===== src/rtl/glb_strm_fabric_endpoint.sv =====
// -----------------------------------------------------------------------------
// glb_strm_fabric_endpoint
// Fabric-side end of the GLB streaming link. Each g2f lane word has a constant
// added to it and is buffered in a per-lane first-word-fall-through FIFO. It is
// then returned on the matching f2g lane at a programmable rate. strm_done_pulse
// fires once every lane has returned cfg_num_words words.
//
// Ports
//   clk, reset        clock, synchronous active-high reset
//   strm_start_pulse  one-cycle start, samples cfg_* (ignored unless idle)
//   cfg_num_words     words per lane per stream
//   cfg_add_const     constant added (mod 2^DW) to every g2f word
//   cfg_issue_gap     idle cycles between f2g words on a lane
//   data_g2f          per-lane data from GLB
//   data_valid_g2f    per-lane valid from GLB
//   data_f2g          per-lane registered data to GLB (holds when not valid)
//   data_valid_f2g    per-lane registered valid to GLB
//   overflow          sticky per-lane drop flag
//   busy              stream active
//   strm_done_pulse   one-cycle stream-complete pulse
// -----------------------------------------------------------------------------
module glb_strm_fabric_endpoint #(
    parameter int CGRA_PER_GLB    = 4,
    parameter int CGRA_DATA_WIDTH = 16,
    parameter int FIFO_DEPTH      = 4,
    parameter int CNT_WIDTH       = 16
) (
    input  logic                                          clk,
    input  logic                                          reset,
    input  logic                                          strm_start_pulse,
    input  logic [CNT_WIDTH-1:0]                          cfg_num_words,
    input  logic [CGRA_DATA_WIDTH-1:0]                    cfg_add_const,
    input  logic [3:0]                                    cfg_issue_gap,
    input  logic [CGRA_PER_GLB-1:0][CGRA_DATA_WIDTH-1:0]  data_g2f,
    input  logic [CGRA_PER_GLB-1:0]                       data_valid_g2f,
    output logic [CGRA_PER_GLB-1:0][CGRA_DATA_WIDTH-1:0]  data_f2g,
    output logic [CGRA_PER_GLB-1:0]                       data_valid_f2g,
    output logic [CGRA_PER_GLB-1:0]                       overflow,
    output logic                                          busy,
    output logic                                          strm_done_pulse
);

    localparam int AW = $clog2(FIFO_DEPTH);

    typedef enum logic [1:0] {ST_IDLE, ST_ACTIVE, ST_DONE} state_t;

    state_t                      state, state_nxt;
    logic [CNT_WIDTH-1:0]        num_words_q;
    logic [CGRA_DATA_WIDTH-1:0]  add_const_q;
    logic [3:0]                  issue_gap_q;
    logic [CGRA_PER_GLB-1:0]     lane_done;
    logic                        start_acc;
    logic                        active;

    assign start_acc = (state == ST_IDLE) && strm_start_pulse;
    assign active    = (state == ST_ACTIVE);

    // ---------------- FSM: state register ----------------
    // NOTE: sequential state uses non-blocking (<=) so every flop samples pre-edge values.
    always_ff @(posedge clk) begin
        if (reset) state <= ST_IDLE;
        else       state <= state_nxt;
    end

    // ---------------- FSM: next state ----------------
    // NOTE: default assignment first, so no path leaves state_nxt unassigned (no latch).
    always_comb begin
        state_nxt = state;
        unique case (state)
            ST_IDLE:   if (strm_start_pulse) state_nxt = ST_ACTIVE;
            ST_ACTIVE: if (&lane_done)       state_nxt = ST_DONE;
            ST_DONE:                         state_nxt = ST_IDLE;
            default:                         state_nxt = ST_IDLE;
        endcase
    end

    // ---------------- FSM: outputs ----------------
    always_comb begin
        busy            = (state == ST_ACTIVE);
        strm_done_pulse = (state == ST_DONE);
    end

    // Configuration is captured only on an accepted start.
    always_ff @(posedge clk) begin
        if (reset) begin
            num_words_q <= '0;
            add_const_q <= '0;
            issue_gap_q <= '0;
        end else if (start_acc) begin
            num_words_q <= cfg_num_words;
            add_const_q <= cfg_add_const;
            issue_gap_q <= cfg_issue_gap;
        end
    end

    // ---------------- Per-lane datapath ----------------
    for (genvar i = 0; i < CGRA_PER_GLB; i++) begin : g_lane
        logic [CGRA_DATA_WIDTH-1:0] mem [FIFO_DEPTH];
        logic [AW-1:0]              wr_ptr, rd_ptr;
        logic [AW:0]                count;
        logic [CNT_WIDTH-1:0]       in_cnt, out_cnt;
        logic [3:0]                 gap_cnt;
        logic [CGRA_DATA_WIDTH-1:0] push_data, head, f2g_q;
        logic                       empty, full, push_req, push, pop, bypass;
        logic                       wr_en, rd_en, valid_q, ovf_q;

        assign empty     = (count == '0);
        assign full      = (count == (AW+1)'(FIFO_DEPTH));
        assign push_data = data_g2f[i] + add_const_q;

        // Word is wanted if the lane has not yet taken num_words words.
        assign push_req = active && data_valid_g2f[i] && (in_cnt < num_words_q);
        // Fall-through: an incoming word into an empty FIFO may leave the same cycle.
        // An empty FIFO is never full, so pop does not depend on push there (no loop).
        assign pop      = (gap_cnt == 4'd0) && (!empty || push_req);
        assign push     = push_req && (!full || pop);
        assign bypass   = empty && pop;
        assign head     = empty ? push_data : mem[rd_ptr];
        assign wr_en    = push && !bypass;
        assign rd_en    = pop && !empty;

        // NOTE: buffer storage has no reset; only pointers/count define its contents.
        always_ff @(posedge clk) begin
            if (wr_en) mem[wr_ptr] <= push_data;
        end

        always_ff @(posedge clk) begin
            if (reset || start_acc) begin
                wr_ptr  <= '0;
                rd_ptr  <= '0;
                count   <= '0;
                in_cnt  <= '0;
                out_cnt <= '0;
                gap_cnt <= '0;
            end else begin
                if (wr_en) wr_ptr <= wr_ptr + AW'(1);
                if (rd_en) rd_ptr <= rd_ptr + AW'(1);
                unique case ({wr_en, rd_en})
                    2'b10:   count <= count + (AW+1)'(1);
                    2'b01:   count <= count - (AW+1)'(1);
                    default: count <= count;
                endcase
                if (push) in_cnt  <= in_cnt + CNT_WIDTH'(1);
                if (pop)  out_cnt <= out_cnt + CNT_WIDTH'(1);
                if (pop)                  gap_cnt <= issue_gap_q;
                else if (gap_cnt != 4'd0) gap_cnt <= gap_cnt - 4'd1;
            end
        end

        always_ff @(posedge clk) begin
            if (reset) begin
                f2g_q   <= '0;
                valid_q <= 1'b0;
            end else begin
                valid_q <= pop;
                if (pop) f2g_q <= head;
            end
        end

        // Drop happens on a wanted-but-unaccepted word or a word past the count.
        always_ff @(posedge clk) begin
            if (reset || start_acc)                     ovf_q <= 1'b0;
            else if (active && data_valid_g2f[i] && !push) ovf_q <= 1'b1;
        end

        assign data_f2g[i]       = f2g_q;
        assign data_valid_f2g[i] = valid_q;
        assign overflow[i]       = ovf_q;
        assign lane_done[i]      = (out_cnt == num_words_q);
    end

endmodule

===== config.mk =====
export PLATFORM = asap7
export DESIGN_NAME = glb_strm_fabric_endpoint
export DESIGN_NICKNAME = d
export VERILOG_FILES = /design/src/rtl/glb_strm_fabric_endpoint.sv
export SDC_FILE = /design/constraint.sdc
export NUM_CORES = 1
export LEC_CHECK = 0
export BUFFER_PORTS_ARGS = -buffer_cell BUFx4_ASAP7_75t_R
export CORE_MARGIN = 1
export CORE_UTILIZATION = 57
export CORNER = BC
export DETAILED_ROUTE_END_ITERATION = 10
export PLACE_DENSITY = 0.84
export SLEW_MARGIN = 25
export SYNTH_ARGS = -nofsm -noshare
export SYNTH_HDL_FRONTEND = slang
export SYNTH_SLANG_ARGS = --single-unit

===== constraint.sdc =====
# times in ps, capacitances in fF
create_clock -name clk -period 570 [get_ports clk]
set_clock_uncertainty 20 [all_clocks]
set_input_delay 85.5 -clock clk [delete_from_list [all_inputs] [get_ports clk]]
set_output_delay 85.5 -clock clk [all_outputs]
set_load 1 [all_outputs]

==> key figures, run 1 <==
Global routing
  • M2 track demand over resource in global routing: 31.2%
  • GRT Max-Usage Layer: M2
  • M4 usage: 2.96%
  • Total track usage: 12.9%
  • Via count of the first global-routing pass: 27117
  • First-pass GRT wire length: 14.8 mm
  • Remaining Overflow, GRT: 0
  • Pin count of the biggest net entering global routing: 54
  • Global Route M3 Usage: 26.2%

Floorplanning
  • Die X-Extent: 29.7 microns
  • Starting utilization of the core area: 57.5%
  • Height of the die: 29.7 microns
  • Placement Rows: 102
  • Die area: 884 sq um
  • Standard cell core area: 763 sq um
  • Number of primary I/O pins: 181

Yosys
  • Post-Syn Area: 438 sq um
  • Fraction of registers with async set/reset: 0%
  • Share of synthesized area occupied by flip-flops and latches: 36.3%
  • Count of warnings emitted by yosys: 1
  • Yosys cell types: 48
  • Share of synthesized cell area in full adder, half adder and majority cells: 1.46%
  • Post-Synthesis Mean Instance Area: 0.128 sq um
  • Top FF cell, synth: DFFHQNx1
  • Xor/xnor share of the synthesized area: 7.73%
  • Post-synth net total: 3542
  • Main combinational cell family by area after synthesis: compound AO/OA/AOI/OAI gates
  • Simple-gate share of the synthesized area: 22.9%
  • Compound-gate portion of the synthesized area: 24.4%
  • Count of state elements after synthesis: 546
  • Cells after Synth: 3428

Worst hold path
  • Hold path cells: 2
  • Worst Hold Endpoint: add_const_q[2]
  • Startpoint of the lowest-slack hold path: cfg_add_const[2]
  • Class of the worst hold path: input pin to register

Final layout
  • Final instance area: 465 sq um
  • Total inserted antenna cells: 0
  • Final-stage net count: 3590
  • Commonest non-fill, non-tap cell in the layout: DFFHQNx1
  • Most used cells in the layout excluding fill and tap cells: DFFHQNx1, INVx1, NAND2x1
  • Share of the core filled with cells in the final layout: 61.0%
  • Fraction of final layout cells with drive strength greater than 1: 35.7%
  • Synthesis-to-finish area growth: 6.05%

Setup path
  • Number of cells traversed by the worst register-to-register path: 9
  • Slowest cell on the critical path: OR4x1
  • Beginning of the worst register-to-register path: num_words_q[15]
  • Critical path capture point type: register
  • Crit-path max FO: 32
  • Startpoint types: register
  • CP cell instances: XNOR2x2 -> AND2x2 -> AND5x1 -> AND3x1 -> OA211x2 -> OR4x1 -> OR4x1 -> NAND2x1 -> OA21x2
  • Crit path top cell by count: OR4x1
  • Flop2flop setup slack: 116 ps
  • WS Path Type: register to register
  • Highest cell delay on the worst timing path: 105 ps
  • Required time at the worst-slack endpoint: 614 ps
  • Kind of cell adding the most delay to the critical path: simple AND/OR/NAND/NOR gates
  • Critical path depth: 9
  • Buffers plus inverters on the worst setup path: 0
  • Endpoint of the worst register-to-register path: g_lane[3].mem[2][4]
  • Arrival time of the worst setup path: 498 ps

STA
  • Sum Neg Setup Slack: 0 ps
  • Unrepaired setup endpoints after global routing: false
  • Fmax: 2200 MHz
  • Count of final setup violators: 0
  • Max Slew Vio Count: 0
  • Final period util: 79.7%
  • Final critical path time including I/O delays and setup: 454 ps
  • Max-slew headroom: 30.4%
  • Fin. Hold Viols: 0
  • Slew at the pin closest to its max-slew limit: 223 ps

Route
  • DR DRC count: 0
  • Overall routed net length: 9.91 mm
  • WL/cell: 2.64 microns
  • Detailed-routing iteration count for the pre-antenna-repair pass: 6
  • Residual antenna-violating net count after detailed routing: 0
  • Via Count: 31307
  • Number of DRC markers in iteration 0: 764
  • DR vias/cell: 8.34

Clock network
  • Maximum buffer depth of the clock tree: 3
  • Register clock-pin slew on the reported worst setup and hold paths: 18 ps
  • Latest clock arrival within the worst-skew pair: 83 ps
  • Clock tree root driver cell: BUFx8
  • TritonCTS buffer count: 29
  • TritonCTS Sinks: 546
  • Post-cts sizing count: 0
  • CTS H-tree depth: 1
  • TritonCTS clock tree: built

Status
  • Run status: finished, final reports clean

Placed design
  • Count of port buffers added during placement: 180
  • Routability congestion estimate: 0.617
  • Detailed Place HPWL: 7.12 mm
  • Area after detailed placement: 451 sq um

Power
  • Leakage power of the design: 0.317 uW
  • Worst supply voltage drop on vdd: 4730 uV
  • Relative contribution of the clock network to total power: 23.8%
  • Switching power share of the total: 30.9%
  • Sequential group share of total power: 43.2%
  • Combinational cell fraction of total power: 33.1%
  • Net load switching power: 1410 uW
  • Power per cell area: 9790 nW/um^2
  • Internal: 3140 uW

Flow run
  • Number of max-cap violations: 0
-- kinds of logic (layout without fill, tap and decap cells) --
group / count (synthesis) / after routing
AO/OA/AOI/OAI: 939 / 939
buffers and inverters: 577 / 647
adder cells (fa/ha/maj): 45 / 45
XOR/XNOR: 211 / 211
AND/OR/NAND/NOR: 1110 / 1110
flip-flops: 546 / 546
-- layer usage --
metal | part of all wire (%) | wire (microns) | vias to the layer above
M1 | - | - | 11790
M4 | 13 | 1300 | 262
M6 | 0.030 | 3 | 4
M7 | 0 | 0 | -
M2 | 36 | 3540 | 17020
M3 | 48 | 4740 | 2223
M5 | 3.3 | 326 | 8
-- cell usage after synthesis (all sizes together) (4+ instances only) --
library cell    n  area share (%)
AND2          201             4.0
AND3          149             3.0
AND4           15            0.36
AND5            9            0.24
AO21          194             3.9
AO211           6            0.32
AO22           61             1.8
AO221          28            0.93
AO31            5            0.27
AO32            8            0.21
AOI21          68             1.8
AOI211         11            0.44
AOI22          12            0.40
BUF           204             3.5
DFFHQN        546              36
FA              7            0.33
INV           373             3.7
MAJ            38             1.1
NAND2         349             7.0
NOR2           85             1.7
NOR3            9            0.33
OA21          192             4.5
OA211         241             6.4
OA22            4            0.13
OA31           10            0.50
OAI21          76             2.0
OAI22          16            0.53
OR2            57             1.1
OR3           151             3.0
OR4            61             1.4
OR5            21            0.56
XNOR2         128             4.7
XOR2           83             3.0
-- sequential cells by signal (all words and copies together) (netlist names), named ones only --
signal	cells
g_lane.mem	256
g_lane.f2g_q	64
g_lane.in_cnt	64
g_lane.out_cnt	64
add_const_q	16
g_lane.gap_cnt	16
num_words_q	16
g_lane.count	12
g_lane.rd_ptr	8
g_lane.wr_ptr	8
g_lane.ovf_q	4
g_lane.valid_q	4
issue_gap_q	4
state	2
-- worst max-delay path by stage --
stage               slack (ps)                  end         startpoint
floorplan                  184  g_lane[1].f2g_q[13]       data_g2f[16]
global placement           135  g_lane[3].mem[0][5]  data_valid_g2f[3]
detailed placement         132  g_lane[3].mem[2][8]  data_valid_g2f[3]
CTS                        127  g_lane[3].mem[2][4]    num_words_q[12]
global route               110  g_lane[3].mem[2][7]    num_words_q[11]
finish                     116  g_lane[3].mem[2][4]    num_words_q[15]
-- power groups by stage --
stage	logic (uW)	registers, uW	clock network [uW]
floorplan	1280	1980	0
global placement	1480	2010	0
detailed placement	1490	2020	0
CTS	1500	1970	1080
global route	1560	1970	1120
finish	1500	1960	1080
-- cell type report --
class                      instances  area (sq um)
timing repair buffer             221          21.8
multi-input combinational       2305           248
clock inverter                    13          2.06
tap                              256          7.46
fill                            3772           298
clock buffer                      40          10.4
sequential                       546           159
inverter                         373          16.3
-- what timing repair did --
| item | CTS | global route |
|---|---|---|
| hold endpoints to repair | 20 | 7 |
| hold buffers | 20 | 7 |
| endpoints found under the setup margin | 0 | 0 |
| setup buffers | 0 | 0 |
-- worst reg2reg max path, stage delays in order, from the launching register on --
cell and delay (ps):
DFFHQNx1 76, XNOR2x2 35, AND2x2 15, AND5x1 16, AND3x1 13, OA211x2 34, OR4x1 57, OR4x1 110
NAND2x1 41, OA21x2 19
-- through the flow --
step | setup slack (ps) | hold slack [ps] | instances | power, uW
after detailed placement | 132 | 15.8 | 3674 | 3500
after floorplan | 184 | 14.6 | 3428 | 3250
after global placement | 135 | 15.5 | 3674 | 3490
after global routing | 110 | 0.0692 | 3754 | 4650
after CTS | 127 | 0.339 | 3747 | 4540
final | 116 | 4.36 | 3754 | 4550
(Power assumes the default switching activity.)
==> run 2, diff against run 1 <==
CORE_UTILIZATION = 56   (was 57)
PLACE_DENSITY = 0.86   (was 0.84)
clock period = 389 ps   (was 570 ps; I/O delays follow)
==> run 2 against run 1 <==
Effect of this change: design area increased by 2.8%; combinational power increased by 53%; critical path type unchanged; maximum frequency increased by 23%.
==> key figures, run 2 (synthesis gave the netlist of run 1 again) <==
Status
  • Run status: finished, final reports clean

Final layout
  • Commonest non-fill, non-tap cell in the layout: DFFHQNx1
  • Number of standard cells in the final layout excluding fillers: 3914
  • Total inserted antenna cells: 0
  • Synthesis-to-finish area growth: 9.05%
  • Share of the core filled with cells in the final layout: 61.6%
  • Register containing the most flip-flops in the final layout: g_lane.mem
  • Max reg flops: 256
  • Most used cells in the layout excluding fill and tap cells: DFFHQNx1, INVx1, NAND2x1
  • Fraction of final layout cells with drive strength greater than 1: 38.5%
  • Final-stage net count: 3750

Clock network
  • CTS H-tree depth: 1
  • TritonCTS buffer count: 28
  • TritonCTS Sinks: 546
  • Register clock-pin slew on the reported worst setup and hold paths: 16 ps
  • Clock tree root driver cell: BUFx8
  • Latest clock arrival within the worst-skew pair: 80 ps
  • Maximum buffer depth of the clock tree: 3
  • TritonCTS clock tree: built

STA
  • Fmax: 2710 MHz
  • Final period util: 95.0%
  • Slew at the pin closest to its max-slew limit: 127 ps
  • Unrepaired setup endpoints after global routing: false
  • Setup WS post-layout: 19.4 ps
  • Fin. Hold Viols: 0
  • Max Slew Vio Count: 0
  • Sum Neg Setup Slack: 0 ps
  • Count of final setup violators: 0
  • Final critical path time including I/O delays and setup: 370 ps
  • Max-slew headroom: 60.4%

Setup path
  • Crit-path max FO: 5
  • Arrival time of the worst setup path: 418 ps
  • Flop2flop setup slack: 19 ps
  • WS Path Type: register to register
  • Required time at the worst-slack endpoint: 438 ps
  • Buffers plus inverters on the worst setup path: 2
  • Critical path capture point type: register
  • CP cell instances: INVx2 -> AND2x2 -> FAx1 -> INVx1 -> FAx1 -> OAI22x1 -> OA21x2 -> OA211x2 -> OR3x1 -> AO21x1 -> XOR2x2 -> OA211x2 -> OA21x2
  • Endpoint of the worst register-to-register path: g_lane[1].f2g_q[13]
  • Highest cell delay on the worst timing path: 45 ps
  • Kind of cell adding the most delay to the critical path: compound AO/OA/AOI/OAI gates
  • Startpoint types: register
  • Beginning of the worst register-to-register path: add_const_q[0]
  • Slowest cell on the critical path: DFFHQNx1
  • Number of cells traversed by the worst register-to-register path: 13

Global routing
  • Via count of the first global-routing pass: 28498
  • First-pass GRT wire length: 15.2 mm
  • Remaining Overflow, GRT: 0
  • Total track usage: 13.0%
  • Pin count of the biggest net entering global routing: 57
  • GRT Max-Usage Layer: M2
  • M2 track demand over resource in global routing: 29.7%
  • Global Route M3 Usage: 27.8%
  • M4 usage: 3.45%

Floorplanning
  • Starting utilization of the core area: 56.5%
  • Die X-Extent: 30.0 microns
  • Placement Rows: 103
  • Number of primary I/O pins: 181
  • Standard cell core area: 776 sq um
  • Die area: 899 sq um
  • Height of the die: 30.0 microns

Power
  • Sequential group share of total power: 42.2%
  • Combinational cell fraction of total power: 34.0%
  • Worst supply voltage drop on vdd: 9510 uV
  • Relative contribution of the clock network to total power: 23.8%
  • Power per cell area: 14100 nW/um^2
  • Net load switching power: 2030 uW
  • Internal: 4720 uW
  • Switching power share of the total: 30.1%
  • Leakage power of the design: 0.332 uW
  • Total power consumption of the routed design: 6760 uW

Worst hold path
  • Startpoint of the lowest-slack hold path: cfg_add_const[11]
  • Worst Hold Endpoint: add_const_q[11]
  • Hold path cells: 4
  • Class of the worst hold path: input pin to register

Route
  • Residual antenna-violating net count after detailed routing: 0
  • WL/cell: 2.55 microns
  • DR vias/cell: 8.13
  • DR DRC count: 0
  • Overall routed net length: 9.98 mm
  • Number of DRC markers in iteration 0: 911
  • Via Count: 31832
  • Detailed-routing iteration count for the pre-antenna-repair pass: 7

Placed design
  • Detailed Place HPWL: 7.27 mm
  • Minimum setup slack after placement: 12.7 ps
  • # placed instances: 3755
  • Count of port buffers added during placement: 180
  • Routability congestion estimate: 0.619

Flow run
  • Number of max-cap violations: 0
[run 2: cell count changes in the layout (fill, tap and decap cells not counted), sizes merged]
cell and change:
BUF +165, CKINVDC -3, INV -4
[run 2: area by class of cell]
class                           count  area [sq um]
Fill cell                        3771           298
Tap cell                          258          7.52
Multi-Input combinational cell   2305           248
Sequential cell                   546           159
Clock buffer                       44          11.7
Clock inverter                      6         0.510
Inverter                          373          16.3
Timing Repair Buffer              382          35.2
[run 2: power groups by stage]
| stage | clock [uW] | sequential [uW] | combinational, uW |
|---|---|---|---|
| finish | 1610 | 2850 | 2290 |
| global route | 1660 | 2870 | 2380 |
| CTS | 1610 | 2850 | 2290 |
| detailed placement | 0 | 2930 | 2250 |
| global placement | 0 | 2920 | 2230 |
| floorplan | 0 | 2900 | 1870 |
[run 2: repair_timing]
action | in CTS | in global routing
endpoints found under the hold margin | 42 | 0
hold buffers | 109 | 0
setup endpoints to repair | 0 | 2
resized for setup | 0 | 1
setup buffers | 0 | 0
[run 2: worst max-delay path by stage]
stage | from | slack [ps] | endpoint | cells after the start
after global routing | add_const_q[0] | 5 | g_lane[1].f2g_q[13] | 13
after global placement | data_g2f[16] | 13 | g_lane[1].f2g_q[13] | 13
final | add_const_q[0] | 19 | g_lane[1].f2g_q[13] | 13
after CTS | add_const_q[0] | 15 | g_lane[2].f2g_q[13] | 13
after detailed placement | data_g2f[16] | 13 | g_lane[1].f2g_q[13] | 13
after floorplan | add_const_q[0] | 11 | g_lane[1].f2g_q[13] | 13
[run 2: worst min-delay path, stage by stage]
cell	delay, ps
BUFx2	10
BUFx4	17
BUFx2	13
AO22x1	13
[run 2: stage by stage]
| stage | hold slack, ps | cell area [sq um] |
|---|---|---|
| 2_1_floorplan | 14.6 | 438 |
| 3_3_place_gp | 15.6 | 458 |
| 3_5_place_dp | 15.8 | 458 |
| 4_1_cts | 1.08 | 478 |
| 5_1_grt | 1.90 | 478 |
| 6_report | 4.08 | 478 |
[run 2: routing by layer]
metal,up-vias,wire (microns)
M6,0,1
M7,-,0
M1,12108,-
M5,6,272
M3,2235,4990
M2,17242,3370
M4,241,1340
